The PDK used here is ASAP7 with modified .lib files: the timing, capacitance and power values were changed, while the .lef, .gds and wire RC files are unchanged. All results below are for the modified .lib, and differ from what the original PDK gives.

==> config.mk <==
export PLATFORM = asap7
export DESIGN_NAME = bus_dev_fifo
export DESIGN_NICKNAME = d
export VERILOG_FILES = /design/src/rtl/bus_dev_fifo.sv
export SDC_FILE = /design/constraint.sdc
export NUM_CORES = 1
export LEC_CHECK = 0
export BC_NLDM_LIB_FILES = /design/modified/asap7sc7p5t_AO_RVT_FF_nldm_211120.lib /design/modified/asap7sc7p5t_INVBUF_RVT_FF_nldm_220122.lib /design/modified/asap7sc7p5t_OA_RVT_FF_nldm_211120.lib /design/modified/asap7sc7p5t_SIMPLE_RVT_FF_nldm_211120.lib /design/modified/asap7sc7p5t_SEQ_RVT_FF_nldm_220123.lib
export BUFFER_PORTS_ARGS = -buffer_cell BUFx2_ASAP7_75t_R
export CAP_MARGIN = 15
export CORE_UTILIZATION = 33
export CORNER = BC
export CTS_CLUSTER_SIZE = 12
export DETAILED_ROUTE_END_ITERATION = 16
export PLACE_DENSITY = 0.58
export RECOVER_POWER = 25
export REMOVE_ABC_BUFFERS = 1
export SLEW_MARGIN = 10
export SYNTH_ARGS = -nofsm -noshare
export SYNTH_HDL_FRONTEND = slang
export SYNTH_SLANG_ARGS = --single-unit
==> constraint.sdc <==
# times in ps, capacitances in fF
create_clock -name clk -period 335 [get_ports clk]
set_input_delay 33.5 -clock clk [delete_from_list [all_inputs] [get_ports clk]]
set_output_delay 33.5 -clock clk [all_outputs]
set_load 10 [all_outputs]
==> src/rtl/bus_dev_fifo.sv <==
// Purpose : per-device TX/RX packet FIFO front-end between a device and one bus arbiter port.
// Latency : 1 cycle from write to visibility on D_pop / rx_dout (show-ahead heads).
// Backpress: writes to a full FIFO are dropped and flagged (sticky ovf); a pop on a full FIFO frees room for a same-cycle write.
//
// Optional feature: define BUS_DEV_RX_FILTER_EN to accept only RX packets addressed to `id` or `broadcast`.
// Ports:
//   clk, reset (async active-low)
//   host_wr/host_din        -> TX FIFO write;  tx_full, tx_count  TX status
//   pndng/D_pop/pop         -> TX head request, head data, consume
//   push/D_push             -> RX FIFO write from the bus
//   rx_rd/rx_dout           -> RX head consume / head data; rx_empty, rx_count RX status
//   ovf                     -> sticky lost-write flag (TX or RX)
//   drop_cnt                -> saturating count of rejected or overflowed RX packets
module bus_dev_fifo #(
  parameter int         pckg_sz   = 16,
  parameter int         depth     = 8,
  parameter logic [7:0] id        = 8'd0,
  parameter logic [7:0] broadcast = 8'hFF
) (
  input  logic                       clk,
  input  logic                       reset,
  input  logic                       host_wr,
  input  logic [pckg_sz-1:0]         host_din,
  output logic                       tx_full,
  output logic [$clog2(depth+1)-1:0] tx_count,
  output logic                       pndng,
  output logic [pckg_sz-1:0]         D_pop,
  input  logic                       pop,
  input  logic                       push,
  input  logic [pckg_sz-1:0]         D_push,
  input  logic                       rx_rd,
  output logic [pckg_sz-1:0]         rx_dout,
  output logic                       rx_empty,
  output logic [$clog2(depth+1)-1:0] rx_count,
  output logic                       ovf,
  output logic [7:0]                 drop_cnt
);

  localparam int ptr_w = $clog2(depth);
  localparam int cnt_w = $clog2(depth+1);
  localparam logic [cnt_w-1:0] full_val = cnt_w'(depth);

  logic [pckg_sz-1:0] tx_mem [depth];
  logic [pckg_sz-1:0] rx_mem [depth];
  logic [ptr_w-1:0]   tx_rptr, tx_wptr, rx_rptr, rx_wptr;

  logic tx_wr, tx_rd, tx_lost;
  logic rx_full, rx_ok, rx_acc, rx_wr, rx_pop, rx_lost, rx_drop;
  logic [7:0] dest;

  assign dest = D_push[pckg_sz-1 -: 8];

`ifdef BUS_DEV_RX_FILTER_EN
  assign rx_ok = (dest == id) || (dest == broadcast);
`else
  // Without filtering every packet is accepted; the ID parameters are not needed.
  logic unused_filter;
  assign unused_filter = (dest == id) || (dest == broadcast);
  assign rx_ok = 1'b1;
`endif

  // Status is derived from the registered counts only.
  assign tx_full  = (tx_count == full_val);
  assign pndng    = (tx_count != '0);
  assign rx_full  = (rx_count == full_val);
  assign rx_empty = (rx_count == '0);

  // A pop on a full TX frees the slot the write lands in (wptr == rptr when full).
  assign tx_wr   = host_wr && (!tx_full || pop);
  assign tx_rd   = pop && pndng;
  assign tx_lost = host_wr && tx_full && !pop;

  assign rx_acc  = push && rx_ok;
  assign rx_wr   = rx_acc && (!rx_full || rx_rd);
  assign rx_pop  = rx_rd && !rx_empty;
  assign rx_lost = rx_acc && rx_full && !rx_rd;
  assign rx_drop = (push && !rx_ok) || rx_lost;

  // Heads read as zero while empty so the outputs are defined out of reset.
  assign D_pop   = pndng    ? tx_mem[tx_rptr] : '0;
  assign rx_dout = !rx_empty ? rx_mem[rx_rptr] : '0;

  // Storage is intentionally not reset.
  always_ff @(posedge clk) begin
    if (tx_wr) tx_mem[tx_wptr] <= host_din;
    if (rx_wr) rx_mem[rx_wptr] <= D_push;
  end

  always_ff @(posedge clk or negedge reset) begin
    if (!reset) begin
      tx_rptr  <= '0;
      tx_wptr  <= '0;
      tx_count <= '0;
      rx_rptr  <= '0;
      rx_wptr  <= '0;
      rx_count <= '0;
      ovf      <= 1'b0;
      drop_cnt <= 8'd0;
    end else begin
      if (tx_wr) tx_wptr <= tx_wptr + 1'b1;
      if (tx_rd) tx_rptr <= tx_rptr + 1'b1;
      case ({tx_wr, tx_rd})
        2'b10:   tx_count <= tx_count + 1'b1;
        2'b01:   tx_count <= tx_count - 1'b1;
        default: tx_count <= tx_count;
      endcase

      if (rx_wr)  rx_wptr <= rx_wptr + 1'b1;
      if (rx_pop) rx_rptr <= rx_rptr + 1'b1;
      case ({rx_wr, rx_pop})
        2'b10:   rx_count <= rx_count + 1'b1;
        2'b01:   rx_count <= rx_count - 1'b1;
        default: rx_count <= rx_count;
      endcase

      if (tx_lost || rx_lost) ovf <= 1'b1;
      if (rx_drop && (drop_cnt != 8'hFF)) drop_cnt <= drop_cnt + 8'd1;
    end
  end

endmodule

==> asap7_excerpts/config.mk <==
# From asap7/config.mk (excerpt)
# The design's config.mk overrides what is set with ?=.
export DONT_USE_CELLS          = *x1p*_ASAP7* *xp*_ASAP7*
export DONT_USE_CELLS          += SDF* ICG*
export PLACE_DENSITY ?= 0.60
export MIN_ROUTING_LAYER       ?= M2
export MIN_CLK_ROUTING_LAYER   ?= M4
export MAX_ROUTING_LAYER       ?= M7
==> asap7_excerpts/tech.lef <==
# From asap7/lef/asap7_tech_1x_201209.lef (excerpt)
LAYER M2
  TYPE ROUTING ;
  DIRECTION HORIZONTAL ;
  WIDTH 0.018 ;
  PITCH 0.045 0.036 ;
END M2
LAYER M3
  TYPE ROUTING ;
  DIRECTION VERTICAL ;
  PITCH 0.036 ;
  WIDTH 0.018 ;
END M3
LAYER M4
  TYPE ROUTING ;
  DIRECTION HORIZONTAL ;
  PITCH 0.048 ;
  WIDTH 0.024 ;
END M4
LAYER M5
  TYPE ROUTING ;
  DIRECTION VERTICAL ;
  PITCH 0.048 ;
  WIDTH 0.024 ;
END M5
LAYER M6
  TYPE ROUTING ;
  DIRECTION HORIZONTAL ;
  PITCH 0.064 ;
  WIDTH 0.032 ;
END M6
LAYER M7
  TYPE ROUTING ;
  DIRECTION VERTICAL ;
  PITCH 0.064 ;
  WIDTH 0.032 ;
  TYPE ROUTING ;
  DIRECTION VERTICAL ;
END M7
# From asap7/lef/asap7sc7p5t_28_R_1x_220121a.lef (excerpt)
SITE asap7sc7p5t
  CLASS CORE ;
  SIZE 0.054 BY 0.270 ;
END asap7sc7p5t
==> asap7_excerpts/setRC.tcl <==
# From asap7/setRC.tcl (excerpt)
# kohm/um and fF/um, for estimates until the routed wires are extracted.
set_layer_rc -layer M2 -resistance 4.62311E-02 -capacitance 1.84542E-01
set_layer_rc -layer M3 -resistance 3.63251E-02 -capacitance 1.53955E-01
set_layer_rc -layer M4 -resistance 2.03083E-02 -capacitance 1.89434E-01
set_layer_rc -layer M5 -resistance 1.93005E-02 -capacitance 1.71593E-01
set_layer_rc -layer M6 -resistance 1.18619E-02 -capacitance 1.76146E-01
set_layer_rc -layer M7 -resistance 1.25311E-02 -capacitance 1.47030E-01
set_wire_rc -signal -resistance 3.23151E-02 -capacitance 1.73323E-01
set_wire_rc -clock -resistance 5.13971E-02 -capacitance 1.44549E-01
==> asap7_excerpts/modified/cells.lib <==
/* modified .lib (not the original values) */
/* Excerpt of the modified library that the flow read. Cells: for some kinds of gate, the type with
   the most total area after synthesis (run 1). Some cells of the worst setup path after synthesis
   (run 1) are included. Delay tables are given for some arcs of that path, cut to the rows and
   columns near its slews and loads. Of an arc's conditions, only those that set its delay on the
   path are kept. Further tables are examples, with their first few index points only. Units and
   nominal conditions, the same in each file, are given once. Everything else is left out. */
/* /design/modified/asap7sc7p5t_AO_RVT_FF_nldm_211120.lib (modified) */
library (asap7sc7p5t_AO_RVT_FF_nldm_211120) {
  delay_model : table_lookup;
  capacitive_load_unit (1,ff);
  leakage_power_unit : "1pW";
  time_unit : "1ps";
  voltage_unit : "1V";
  nom_voltage : 0.77;
  lu_table_template (delay_template_7x7_x1) {
    variable_1 : input_net_transition;
    variable_2 : total_output_net_capacitance;
  }
  power_lut_template (power_template_7x7_x1) {
    variable_1 : input_transition_time;
    variable_2 : total_output_net_capacitance;
  }
  cell (AO21x1_ASAP7_75t_R) {
    area : 0.08748;
    leakage_power () {
      value : 76.274;
    }
    pin (Y) {
      direction : output;
      function : "(A1 * A2) + (B)";
      internal_power () {
        related_pin : "B";
        when : "(!A1 * !A2)";
        rise_power (power_template_7x7_x1) {
          index_1 ("5, 10, 20");
          index_2 ("0.72, 1.44, 2.88");
          values ( \
            "0.155704, 0.163029, 0.169381", \
            "0.148228, 0.154255, 0.16083", \
            "0.14385, 0.149314, 0.156257" \
          );
        }
      }
    }
    pin (A1) {
      direction : input;
      capacitance : 0.601408;
    }
    pin (A2) {
      direction : input;
      capacitance : 0.615148;
    }
    pin (B) {
      direction : input;
      capacitance : 0.615429;
    }
  }
  cell (AO221x1_ASAP7_75t_R) {
    area : 0.1458;
    pin (Y) {
      direction : output;
      function : "(A1 * A2) + (B1 * B2) + (C)";
      timing () {
        related_pin : "A2";
        timing_sense : positive_unate;
        timing_type : combinational;
        when : "(A1 * !B1 * !B2 * !C)";
        cell_rise (delay_template_7x7_x1) {
          index_1 ("10, 20");
          index_2 ("0.72, 1.44");
          values ( \
            "24.0048, 26.9778", \
            "26.2538, 29.2169" \
          );
        }
      }
    }
    pin (A1) {
      direction : input;
      capacitance : 0.508666;
    }
    pin (A2) {
      direction : input;
      capacitance : 0.475506;
    }
    pin (B1) {
      direction : input;
      capacitance : 0.553322;
    }
    pin (B2) {
      direction : input;
      capacitance : 0.521458;
    }
    pin (C) {
      direction : input;
      capacitance : 0.51838;
    }
  }
}
/* /design/modified/asap7sc7p5t_INVBUF_RVT_FF_nldm_220122.lib (modified) */
library (asap7sc7p5t_INVBUF_RVT_FF_nldm_211120) {
  lu_table_template (delay_template_7x7_x1) {
    variable_1 : input_net_transition;
    variable_2 : total_output_net_capacitance;
  }
  cell (BUFx2_ASAP7_75t_R) {
    area : 0.0729;
    leakage_power () {
      value : 104.374;
    }
    pin (Y) {
      direction : output;
      function : "A";
      timing () {
        related_pin : "A";
        timing_sense : positive_unate;
        timing_type : combinational;
        cell_rise (delay_template_7x7_x1) {
          index_1 ("5, 10");
          index_2 ("2.88, 5.76");
          values ( \
            "22.1129, 28.1005", \
            "24.3556, 30.3468" \
          );
        }
      }
    }
    pin (A) {
      direction : input;
      capacitance : 0.773236;
    }
  }
  cell (INVx1_ASAP7_75t_R) {
    area : 0.04374;
    leakage_power () {
      value : 23.4837;
    }
    pin (Y) {
      direction : output;
      function : "!A";
      timing () {
        related_pin : "A";
        timing_sense : negative_unate;
        timing_type : combinational;
        cell_rise (delay_template_7x7_x1) {
          index_1 ("20, 40, 80");
          index_2 ("11.52, 23.04, 46.08");
          values ( \
            "37.9375, 67.3781, 126.476", \
            "44.9631, 74.5215, 133.29", \
            "58.4996, 88.1623, 146.888" \
          );
        }
      }
    }
    pin (A) {
      direction : input;
      capacitance : 0.676879;
    }
  }
}
/* /design/modified/asap7sc7p5t_OA_RVT_FF_nldm_211120.lib (modified) */
library (asap7sc7p5t_OA_RVT_FF_nldm_211120) {
  lu_table_template (delay_template_7x7_x1) {
    variable_1 : input_net_transition;
    variable_2 : total_output_net_capacitance;
  }
  cell (OA211x2_ASAP7_75t_R) {
    area : 0.11664;
    pin (Y) {
      direction : output;
      function : "(A1 * B * C) + (A2 * B * C)";
      timing () {
        related_pin : "A1";
        timing_sense : positive_unate;
        timing_type : combinational;
        cell_rise (delay_template_7x7_x1) {
          index_1 ("40, 80, 160");
          index_2 ("1.44, 2.88");
          values ( \
            "21.2811, 23.4822", \
            "25.8129, 28.0195", \
            "31.493, 33.8465" \
          );
        }
      }
    }
    pin (A1) {
      direction : input;
      capacitance : 0.530343;
    }
    pin (A2) {
      direction : input;
      capacitance : 0.559011;
    }
    pin (B) {
      direction : input;
      capacitance : 0.428277;
    }
    pin (C) {
      direction : input;
      capacitance : 0.438316;
    }
  }
  cell (OA21x2_ASAP7_75t_R) {
    area : 0.10206;
    leakage_power () {
      value : 144.439;
    }
    pin (Y) {
      direction : output;
      function : "(A1 * B) + (A2 * B)";
    }
    pin (A1) {
      direction : input;
      capacitance : 0.60599;
    }
    pin (A2) {
      direction : input;
      capacitance : 0.63552;
    }
    pin (B) {
      direction : input;
      capacitance : 0.623595;
    }
  }
}
/* /design/modified/asap7sc7p5t_SIMPLE_RVT_FF_nldm_211120.lib (modified) */
library (asap7sc7p5t_SIMPLE_RVT_FF_nldm_250407) {
  lu_table_template (delay_template_7x7) {
    variable_1 : input_net_transition;
    variable_2 : total_output_net_capacitance;
  }
  power_lut_template (power_template_7x7) {
    variable_1 : input_transition_time;
    variable_2 : total_output_net_capacitance;
  }
  cell (AND3x1_ASAP7_75t_R) {
    area : 0.08748;
    cell_leakage_power : 46.4273;
    leakage_power () {
      value : 46.4273;
    }
    pin (Y) {
      direction : output;
      function : "(A * B * C)";
      timing () {
        related_pin : "A";
        timing_sense : positive_unate;
        timing_type : combinational;
        cell_rise (delay_template_7x7) {
          index_1 ("5, 10");
          index_2 ("0.72, 1.44");
          values ( \
            "12.1861, 14.1667", \
            "13.1577, 15.1272" \
          );
        }
      }
      internal_power () {
        related_pin : "C";
        rise_power (power_template_7x7) {
          index_1 ("5, 10, 20");
          index_2 ("0.72, 1.44, 2.88");
          values ( \
            "0.514217, 0.528182, 0.545033", \
            "0.499055, 0.512869, 0.529772", \
            "0.484987, 0.494024, 0.509081" \
          );
        }
      }
    }
    pin (A) {
      direction : input;
      capacitance : 0.849319;
    }
    pin (B) {
      direction : input;
      capacitance : 0.796181;
    }
    pin (C) {
      direction : input;
      capacitance : 0.839042;
    }
  }
  cell (FAx1_ASAP7_75t_R) {
    area : 0.20412;
    cell_leakage_power : 95.9838;
    leakage_power () {
      value : 95.9838;
    }
    pin (CON) {
      direction : output;
      function : "(!A * !B) + (!A * !CI) + (!B * !CI)";
      timing () {
        related_pin : "CI";
        timing_sense : negative_unate;
        timing_type : combinational;
        when : "(A * !B)";
        cell_fall (delay_template_7x7) {
          index_1 ("20, 40");
          index_2 ("0.72, 1.44, 2.88");
          values ( \
            "12.2762, 14.8047, 19.5998", \
            "15.4054, 18.7386, 24.3747" \
          );
        }
      }
    }
    pin (SN) {
      direction : output;
      function : "(A * B * !CI) + (A * !B * CI) + (!A * B * CI) + (!A * !B * !CI)";
    }
    pin (A) {
      direction : input;
      capacitance : 2.30891;
    }
    pin (B) {
      direction : input;
      capacitance : 2.53344;
    }
    pin (CI) {
      direction : input;
      capacitance : 1.86596;
    }
  }
  cell (NAND2x1_ASAP7_75t_R) {
    area : 0.08748;
    cell_leakage_power : 92.739;
    leakage_power () {
      value : 92.739;
    }
    pin (Y) {
      direction : output;
      function : "(!A) + (!B)";
      timing () {
        related_pin : "A";
        timing_sense : negative_unate;
        timing_type : combinational;
        cell_rise (delay_template_7x7) {
          index_1 ("10, 20, 40, 80");
          index_2 ("0.72, 1.44");
          values ( \
            "10.0516, 12.2068", \
            "13.1549, 15.7193", \
            "17.647, 20.9427", \
            "24.211, 28.5339" \
          );
        }
      }
    }
    pin (A) {
      direction : input;
      capacitance : 1.30557;
    }
    pin (B) {
      direction : input;
      capacitance : 1.30747;
    }
  }
  cell (NOR2x1_ASAP7_75t_R) {
    area : 0.08748;
    cell_leakage_power : 33.4872;
    leakage_power () {
      value : 33.4872;
    }
    pin (Y) {
      direction : output;
      function : "(!A * !B)";
      timing () {
        related_pin : "A";
        timing_sense : negative_unate;
        timing_type : combinational;
        cell_rise (delay_template_7x7) {
          index_1 ("5, 10, 20");
          index_2 ("0.72, 1.44");
          values ( \
            "9.06105, 11.5838", \
            "10.6886, 13.2919", \
            "12.7854, 15.8892" \
          );
        }
      }
    }
    pin (A) {
      direction : input;
      capacitance : 1.43806;
    }
    pin (B) {
      direction : input;
      capacitance : 1.45753;
    }
  }
  cell (OR3x1_ASAP7_75t_R) {
    area : 0.08748;
    cell_leakage_power : 46.5963;
    leakage_power () {
      value : 46.5963;
    }
    pin (Y) {
      direction : output;
      function : "(A) + (B) + (C)";
    }
    pin (A) {
      direction : input;
      capacitance : 0.699454;
    }
    pin (B) {
      direction : input;
      capacitance : 0.65611;
    }
    pin (C) {
      direction : input;
      capacitance : 0.691507;
    }
  }
  cell (OR4x1_ASAP7_75t_R) {
    area : 0.10206;
    pin (Y) {
      direction : output;
      function : "(A) + (B) + (C) + (D)";
      timing () {
        related_pin : "C";
        timing_sense : positive_unate;
        timing_type : combinational;
        cell_fall (delay_template_7x7) {
          index_1 ("20, 40, 80, 160");
          index_2 ("1.44, 2.88");
          values ( \
            "41.2248, 47.5833", \
            "45.3875, 51.8257", \
            "51.7632, 58.4099", \
            "63.0542, 69.9775" \
          );
        }
      }
    }
    pin (A) {
      direction : input;
      capacitance : 0.702915;
    }
    pin (B) {
      direction : input;
      capacitance : 0.6566;
    }
    pin (C) {
      direction : input;
      capacitance : 0.655197;
    }
    pin (D) {
      direction : input;
      capacitance : 0.674574;
    }
  }
  cell (TIEHIx1_ASAP7_75t_R) {
    area : 0.04374;
    cell_leakage_power : 0.908088;
    leakage_power () {
      value : 0.908088;
    }
    pin (H) {
      direction : output;
      function : "1";
    }
  }
  cell (XNOR2x2_ASAP7_75t_R) {
    area : 0.16038;
    cell_leakage_power : 158.996;
    leakage_power () {
      value : 158.996;
    }
    pin (Y) {
      direction : output;
      function : "(A * B) + (!A * !B)";
      timing () {
        related_pin : "A";
        timing_sense : non_unate;
        timing_type : combinational;
        cell_rise (delay_template_7x7) {
          index_1 ("5, 10, 20");
          index_2 ("1.44, 2.88, 5.76");
          values ( \
            "29.8588, 33.1239, 38.9858", \
            "31.5226, 34.7954, 40.6515", \
            "34.4346, 37.7032, 43.5744" \
          );
        }
      }
    }
    pin (A) {
      direction : input;
      capacitance : 1.08224;
    }
    pin (B) {
      direction : input;
      capacitance : 1.01434;
    }
  }
}
/* /design/modified/asap7sc7p5t_SEQ_RVT_FF_nldm_220123.lib (modified) */
library (asap7sc7p5t_SEQ_RVT_FF_nldm_220123) {
  lu_table_template (delay_template_7x7) {
    variable_1 : input_net_transition;
    variable_2 : total_output_net_capacitance;
  }
  power_lut_template (passive_power_template_7x1) {
    variable_1 : input_transition_time;
  }
  cell (DFFASRHQNx1_ASAP7_75t_R) {
    area : 0.37908;
    pin (QN) {
      direction : output;
      function : "IQN";
      timing () {
        related_pin : "CLK";
        timing_sense : non_unate;
        timing_type : rising_edge;
        cell_fall (delay_template_7x7) {
          index_1 ("5, 10");
          index_2 ("5.76, 11.52");
          values ( \
            "84.021, 107.169", \
            "86.3081, 109.456" \
          );
        }
      }
    }
    pin (CLK) {
      direction : input;
      capacitance : 0.523278;
    }
    pin (D) {
      direction : input;
      capacitance : 0.648366;
    }
    pin (RESETN) {
      direction : input;
      capacitance : 0.835025;
    }
    pin (SETN) {
      direction : input;
      capacitance : 1.21104;
    }
    ff (IQN,IQNN) {
      clear : "!SETN";
      clocked_on : "CLK";
      next_state : "!D";
      preset : "!RESETN";
    }
  }
  cell (DFFHQNx1_ASAP7_75t_R) {
    area : 0.2916;
    leakage_power () {
      value : 129.6;
    }
    pin (QN) {
      direction : output;
      function : "IQN";
    }
    pin (CLK) {
      direction : input;
      capacitance : 0.54289;
      internal_power () {
        when : "(!D * !QN)";
        fall_power (passive_power_template_7x1) {
          index_1 ("5, 10, 20");
          values ( \
            "0.839429, 0.832653, 0.826622" \
          );
        }
      }
    }
    pin (D) {
      direction : input;
      capacitance : 0.646204;
    }
    ff (IQN,IQNN) {
      clocked_on : "CLK";
      next_state : "!D";
    }
  }
}
The following results are with the modified .lib, not the original.
== Use of the excerpt's cells after synthesis (run 1) ==
{| class="wikitable"
|+ Instances and area
! cell !! number !! area (µm²)
|-
| DFFHQNx1 || 256 || 74.650
|-
| AO21x1 || 219 || 19.158
|-
| AND3x1 || 197 || 17.234
|-
| OA21x2 || 164 || 16.738
|-
| NAND2x1 || 168 || 14.697
|-
| INVx1 || 260 || 11.372
|-
| DFFASRHQNx1 || 29 || 10.993
|-
| OA211x2 || 75 || 8.748
|-
| BUFx2 || 66 || 4.811
|-
| OR3x1 || 42 || 3.674
|-
| XNOR2x2 || 11 || 1.764
|-
| OR4x1 || 13 || 1.327
|-
| NOR2x1 || 8 || 0.700
|-
| FAx1 || 2 || 0.408
|-
| AO221x1 || 2 || 0.292
|-
| TIEHIx1 || 1 || 0.044
|-
| types not in the excerpt (21) || 156 || 17.686
|-
| total || 1669 || 204.295
|}

== Worst setup path after synthesis (run 1), arc by arc ==
OpenSTA, ideal clock, no wires.

* Kind: reg2reg
* Launch clock arrival: 0.0 ps

{| class="wikitable"
|+ Arcs
! cell !! pins !! transitions !! input transition (ps) !! output load (fF) !! arc delay (ps)
|-
| DFFASRHQNx1 || CLK -> QN || rise -> fall || 0.0 || 5.93 || 82.4
|-
| INVx1 || A -> Y || fall -> rise || 61.4 || 11.96 || 53.4
|-
| OA211x2 || A1 -> Y || rise -> rise || 78.1 || 0.77 || 24.6
|-
| BUFx2 || A -> Y || rise -> rise || 7.5 || 4.45 || 26.5
|-
| FAx1 || CI -> CON || rise -> fall || 23.7 || 2.74 || 20.0
|-
| OR4x1 || C -> Y || fall -> fall || 40.7 || 2.05 || 48.2
|-
| NAND2x1 || A -> Y || fall -> rise || 23.9 || 0.47 || 13.1
|-
| AO221x1 || A2 -> Y || rise -> rise || 13.2 || 0.65 || 24.4
|}

* Arrival time: 292.6 ps
* Data required time: 312.4 ps
* Path slack: 19.8 ps

The following results are with the modified .lib, not the original.
==> summary.md, run 1 <==
| Metric | Value |
|---|---|
| Drt drc | 0 |
| Combinational family with the most area after synthesis | compound AO/OA/AOI/OAI gates |
| Simple-Gate Fraction of Synth Area | 0.214 |
| Gr ovfl total | 0 |
| Most frequent cells in the layout | INVx1 (264), DFFHQNx1 (256), AO21x1 (219) |
| Nets | ~2000 |
| XOR/XNOR Fraction of Synth Area | 0.00949 |
| Maximum vdd ir drop | 11.9 mV |
| Synthesized flop and latch total | ~290 |
| Warnings, synthesis | 1 |
| Syn_area_per_cell | 0.122 um2 |
| P&R area growth vs syn | 18.4% |
| Critical Path Start Type | flip-flop |
| Sequential fraction of the synthesis area | 0.419 |
| Placed Area | 211 um2 |
| Final worst slack | -74.5 ps |
| Cell Area, Synth | 204 um2 |
| Post-route ant nets | 0 |
| Detailed-route wire length per cell | 2.45 um |
| Slew Limit Fails | 0 |
| Worst slew margin | 0.515 |
| Top_reg_cell synth | DFFHQNx1 |
| Clk root buf | BUFx8 |
| Power density cells | 45300 nW/um2 |
| Clk_skew | 13.0 ps |
| Leading cell type in the layout, fill and taps excluded | INVx1 |
| Critical Path RT | 302 ps |
| Final Cycle Share | 1.22 |
| Peak Freq | 2440 MHz |
| Final Cell Area | 242 um2 |
| Vias | between 15000 and 20000 |
| IO Pins | 90 |
| Vias in the first global route | 14300 |
| Largest net degree at the start of global routing | 35 |
| Worst Reg-to-Reg Cells | 7 |
| RSZ-0062 raised after global routing | yes |
| Non-filler cells, final | 2125 |
| Total GRT Usage | 0.0839 |
| Area of the core | 610 um2 |
| FFs w/ async S/R, synth | 0.102 |
| Share of cells above drive strength 1 | 0.358 |
| Cell Count Post-Placement | 1896 |
| Post-DP HPWL | 3.05 mm |
| Synth Instances | 1669 |
| TritonCTS clock tree | done |
| CTS H-Tree Depth | 1 |
| Reg-to-Reg Start | tx_count[0]$_DFFE_PN0P_ |
| GPL Wtd Cong | 0.542 |
| Leakage Power | 153 nW |
| Via density per instance | 7.39 |
| Fraction of the mapped netlist area in adder cells | 0.00200 |
| Pre-CTS WS | 35.1 ps |
| Sink Count | 285 |
| 1st-iter DRT viols | about 260 |
| Maximum clock path buffer count | 3 |
| First-pass GRT wire length | ~8 mm |
| Final hold violations | 0 |
| Ant diodes | 0 |
| DRT Pass-1 Iters | 4 |
| Worst Hold Class | in -> async |
| MaxCap Viol Count | 0 |
| Initial core utilization | 0.335 |
| Critical Path AT | 376 ps |
| Die width | roughly 27 um |
| Violated checks | setup timing |
| Final Routed Wirelength | 5.20 mm |
| Status | complete, but fails checks |
| Period minus WS final | 409 ps |
| Die area | slightly above 700 um2 |
| Reg2reg setup slack | between 15 and 20 ps |
| Die Y | approximately 27 um |
| Clock Pin Slew Worst Setup and Hold Paths | ~16 ps |
| Least-Margin Pin Slew | ~160 ps |
| Port buffer count | 89 |
| Min Hold Slack | 2.47 ps |
| Critical path class | reg -> out |
| Num CTS Buffers | 27 |
| Setup crit end kind | output pin |
| Clock latency on the worst-skew pair | 119 ps |
| Distinct cells, synth | 37 |
| Crit-path max FO | 8 |
| FP Rows | 91 |
| Compound-Gate Fraction of Synth Area | 0.249 |
| # setup viols final | 33 |
| Worst R2R End | tx_mem[0][5]$_DFFE_PP_ |
layer usage:
metal | up-vias | track usage | wire length [um]
M7 | - | 0 | 0
M5 | 0 | 0.0147 | 116
M2 | 8692 | 0.202 | 2080
M4 | 97 | 0.0166 | 445
M3 | 888 | 0.173 | 2560
M1 | 6035 | - | -
M6 | 0 | 0 | 0
cells in the mapped netlist (2+ instances only):
library cell / number / share of area
AND2x2: 18 / 0.0077
AND3x1: 197 / 0.084
AND4x1: 8 / 0.0040
AND5x1: 2 / 0.0011
AO21x1: 219 / 0.094
AO21x2: 40 / 0.020
AO221x1: 2 / 0.0014
AOI22x1: 3 / 0.0021
BUFx12f: 2 / 0.0026
BUFx2: 66 / 0.024
BUFx3: 19 / 0.0081
BUFx4f: 9 / 0.0051
BUFx6f: 15 / 0.011
DFFASRHQNx1: 29 / 0.054
DFFHQNx1: 256 / 0.37
FAx1: 2 / 0.0020
INVx1: 260 / 0.056
INVx2: 2 / 0.00057
NAND2x1: 168 / 0.072
NAND2x2: 11 / 0.0079
NAND3x1: 2 / 0.0016
NOR2x1: 8 / 0.0034
NOR2x2: 2 / 0.0014
OA211x2: 75 / 0.043
OA21x2: 164 / 0.082
OAI21x1: 11 / 0.0063
OR2x2: 6 / 0.0026
OR3x1: 42 / 0.018
OR4x1: 13 / 0.0065
XNOR2x2: 11 / 0.0086
repair_timing:
action	in CTS	in global routing
cloned	24	4
hold endpoints to repair	312	0
hold buffers	150	0
pin swaps	38	42
setup buffers	20	1
resized for setup	174	35
setup endpoints to repair	39	36
critical path: stages (launching register included):
cell and delay (ps):
DFFASRHQNx1 67, BUFx6f 33, BUFx12f 30, BUFx12f 26, NAND2x2 7, OA211x2 20, AO21x1 23, OA21x2 17
BUFx6f 23
worst max-delay path by stage:
| stage | to | start | slack (ps) |
|---|---|---|---|
| 2_1_floorplan | rx_rptr[2]$_DFFE_PN0P_ | rx_rptr[1]$_DFFE_PN0P_ | -354 |
| 6_report | rx_dout[5] | rx_rptr[1]$_DFFE_PN0P_ | -74 |
| 3_5_place_dp | D_pop[4] | tx_rptr[0]$_DFFE_PN0P_ | 35 |
| 4_1_cts | rx_dout[5] | rx_rptr[1]$_DFFE_PN0P_ | -74 |
| 5_1_grt | rx_dout[5] | rx_rptr[1]$_DFFE_PN0P_ | -84 |
| 3_3_place_gp | D_pop[4] | tx_rptr[0]$_DFFE_PN0P_ | 37 |
area by class of cell:
type | count | area (um2)
Clock buffer | 28 | 8.37
Clock inverter | 5 | 0.219
Inverter | 262 | 11.5
Fill cell | 2947 | 368
Tie cell | 29 | 1.27
Tap cell | 182 | 5.31
Sequential cell | 285 | 85.6
Multi-Input combinational cell | 1013 | 97.9
Timing Repair Buffer | 321 | 31.7
cell families after synthesis:
kind of cell,Yosys count
AOI/OAI and AO/OA,515
xor gates and xnor gates,12
adders and majority gates,2
buffers and inverters,373
DFF,285
other,1
and+or+nand+nor,481
sequential cells by signal, summed over array words and instances, names as in the netlist:
name,cells
tx_mem,128
rx_wptr,3
tx_count,4
rx_count,4
ovf,1
tx_rptr,3
rx_mem,128
tx_wptr,3
rx_rptr,3
drop_cnt,8
report_power, final:
part | total, mW | internal (mW) | switching [mW]
clock | 1.74 | 1.19 | 0.552
combinational | 6.12 | 3.34 | 2.78
sequential | 3.10 | 2.70 | 0.397
stage by stage:
stage	TNS, ps	total power, mW	util
finish	-2194	11.0	0.396
global route	-2543	11.2	0.396
CTS	-2073	10.9	0.395
detailed placement	0	8.00	0.346
global placement	0	7.99	0.346
floorplan	-13962	6.91	-
No activity file was read; power rests on OpenSTA's default activity.
==> run 2, diff against run 1 <==
REMOVE_ABC_BUFFERS = unset   (was 1)
The following results are with the modified .lib, not the original.
==> summary.md, run 2 (synthesized netlist as in run 1, its figures left out) <==
| Metric | Value |
|---|---|
| M2 usage | 0.201 (-0.000608) |
| Gr ovfl total | 0 (unchanged) |
| Violated checks | setup timing |
| Power density cells | 45000 nW/um2 (-0.65%) |
| Placed Area | 211 um2 (about the same) |
| 1st-iter DRT viols | 251 (-4.6%) |
| Crit-path slowest cell | DFFASRHQNx1 |
| Biggest regs | rx_mem (128), tx_mem (128), drop_cnt (8) |
| M4 Usage GRT | 0.0150 (-0.00159) |
| FP Rows | 91 (unchanged) |
| Vias in the first global route | 14100 (-1.5%) |
| Share of cells above drive strength 1 | 0.362 (+0.00446) |
| Clock Pin Slew Worst Setup and Hold Paths | 16 ps (about the same) |
| GPL Wtd Cong | 0.545 (+0.42%) |
| Non-filler cells, final | 2148 (+1.1%) |
| Largest net degree at the start of global routing | 35 (unchanged) |
| Setup crit start | rx_rptr[1]$_DFFE_PN0P_ |
| Critical Path Start Type | flip-flop |
| Global-route M3 utilization | 0.164 (-0.00930) |
| Worst path cell trace | BUFx6f -> BUFx6f -> BUFx4 -> OA211x2 -> AO21x1 -> OA21x2 -> BUFx6f |
| Clk root buf | BUFx8 |
| Vias | 15700 (-0.089%) |
| Clk_skew | 12.0 ps (-0.959 ps) |
| Final Cycle Share | 1.22 (-0.00664) |
| CP dominant cell by count | BUFx6f |
| Critical Path RT | 302 ps (about the same) |
| Least-Margin Pin Slew | 153 ps (-1.77 ps) |
| Worst Hold Class | in -> async |
| DRT Pass-1 Iters | 4 (unchanged) |
| Nets | 2001 (+1.1%) |
| Slew Limit Fails | 0 (unchanged) |
| Layout fillers | 2992 (+1.5%) |
| # setup viols final | 35 (+6.1%) |
| Die area | 723 um2 (unchanged) |
| Detailed-route wire length per cell | 2.39 um (-2.1%) |
| Leakage Power | 153 nW (+0.23%) |
| First-pass GRT wire length | 7.60 mm (-3.6%) |
| Crit-path max FO | 6 (-2) |
| Maximum vdd ir drop | 13.0 mV (+9.2%) |
| Period minus WS final | 407 ps (-2.22 ps) |
| Final Cell Area | 243 um2 (+0.38%) |
| Final Routed Wirelength | 5.14 mm (-1.0%) |
| RSZ-0062 raised after global routing | yes |
| Status | complete, but fails checks |
| Port buffer count | 89 (unchanged) |
| Leading cell type in the layout, fill and taps excluded | INVx1 |
| Most frequent cells in the layout | INVx1 (264), DFFHQNx1 (256), BUFx2 (223) |
| Ant diodes | 0 (unchanged) |
| CTS H-Tree Depth | 1 (unchanged) |
| Peak Freq | 2460 MHz (+0.55%) |
| IO Pins | 90 (unchanged) |
| Maximum clock path buffer count | 3 (unchanged) |
| TritonCTS clock tree | done |
| Reg-to-Reg Start | rx_count[1]$_DFFE_PN0P_ |
| P&R area growth vs syn | 18.8% |
| Num CTS Buffers | 27 (unchanged) |
| Setup crit end kind | output pin |
| Critical Path AT | 374 ps (-2 ps) |
| Drt drc | 0 (unchanged) |
| Busiest layer in global routing | M2 |
| Post-DP HPWL | 3.01 mm (-1.4%) |
| Post-route ant nets | 0 (unchanged) |
| Max stage delay on crit path | 67 ps (about the same) |
| Worst slew margin | 0.520 (+0.00552) |
| Final worst slack | -72.2 ps (+2.22 ps) |
| Total GRT Usage | 0.0810 (-0.00287) |
| Final hold violations | 0 (unchanged) |
| Sink Count | 285 (unchanged) |
| Via density per instance | 7.31 (-1.2%) |
| Die width | 26.9 um (unchanged) |
| Clock latency on the worst-skew pair | 119 ps (about the same) |
| Area of the core | 610 um2 (unchanged) |
| MaxCap Viol Count | 0 (unchanged) |
| Critical path class | reg -> out |
| Initial core utilization | 0.335 (unchanged) |
| Die Y | 26.9 um (unchanged) |
| Cell Count Post-Placement | 1897 (+0.053%) |
==> run 2: cell count changes in the layout (fill, tap and decap cells not counted), sizes merged <==
cell	previous run	this run
INV	267	269
NOR2	11	12
BUF	349	369
==> run 2: area by class of cell <==
| type | count | area, um2 | share of cell area |
|---|---|---|---|
| Timing Repair Buffer | 341 | 32.5 | 0.134 |
| Tap cell | 182 | 5.31 | 0.0219 |
| Inverter | 262 | 11.6 | 0.0476 |
| Clock buffer | 28 | 8.37 | 0.0345 |
| Multi-Input combinational cell | 1014 | 97.7 | 0.403 |
| Tie cell | 29 | 1.27 | 0.00523 |
| Sequential cell | 285 | 85.6 | 0.353 |
| Timing Repair inverter | 1 | 0.102 | 0.000420 |
| Clock inverter | 6 | 0.262 | 0.00108 |
==> run 2: report_power, final <==
part | switching (mW) | total [mW] | internal (mW)
clock | 0.552 | 1.74 | 1.19
sequential | 0.378 | 3.08 | 2.70
combinational | 2.79 | 6.11 | 3.31
==> run 2: worst paths after layout <==
kind | to | slack (ps) | cells after the start
min | drop_cnt[7]$_DFFE_PN0P_ | 3 | 5
min reg2reg | tx_mem[6][10]$_DFFE_PP_ | 54 | 2
max reg2reg | rx_count[2]$_DFFE_PN0P_ | 20 | 8
max in group asynchronous | tx_rptr[1]$_DFFE_PN0P_ | 284 | 5
min in group clk | rx_mem[4][1]$_DFFE_PP_ | 7 | 6
max | rx_dout[7] | -72 | 7
==> run 2: through the flow <==
stage	power [mW]	setup slack (ps)	TNS, ps	hold slack [ps]	util
floorplan	7.35	19.8	0	8.31	-
detailed placement	7.99	39.6	0	53.7	0.346
global route	11.2	-79.3	-2412	4.41	0.398
CTS	10.7	-72.3	-2086	0.104	0.393
finish	10.9	-72.2	-2077	3.34	0.398
global placement	7.97	42.6	0	53.7	0.346
==> run 2: per-layer routing <==
metal / part of all wire / routed length (um)
M2: 0.41 / 2130
M3: 0.48 / 2490
M4: 0.083 / 427
M5: 0.020 / 104
M6: 0 / 0
M7: 0 / 0
==> run 2: timing repair <==
item / CTS / global route
hold buffers: 164 / 0
endpoints found under the setup margin: 39 / 39
pin swaps: 12 / 24
gates cloned: 18 / 9
setup buffers: 18 / 12
endpoints found under the hold margin: 308 / 0
resized for setup: 163 / 40
==> run 2: critical path: cells and delay by family, from the launching register on <==
kind / cells / cell delay, ps
AOI/OAI and AO/OA: 3 / 53
buffers and inverters: 4 / 128
DFF: 1 / 67
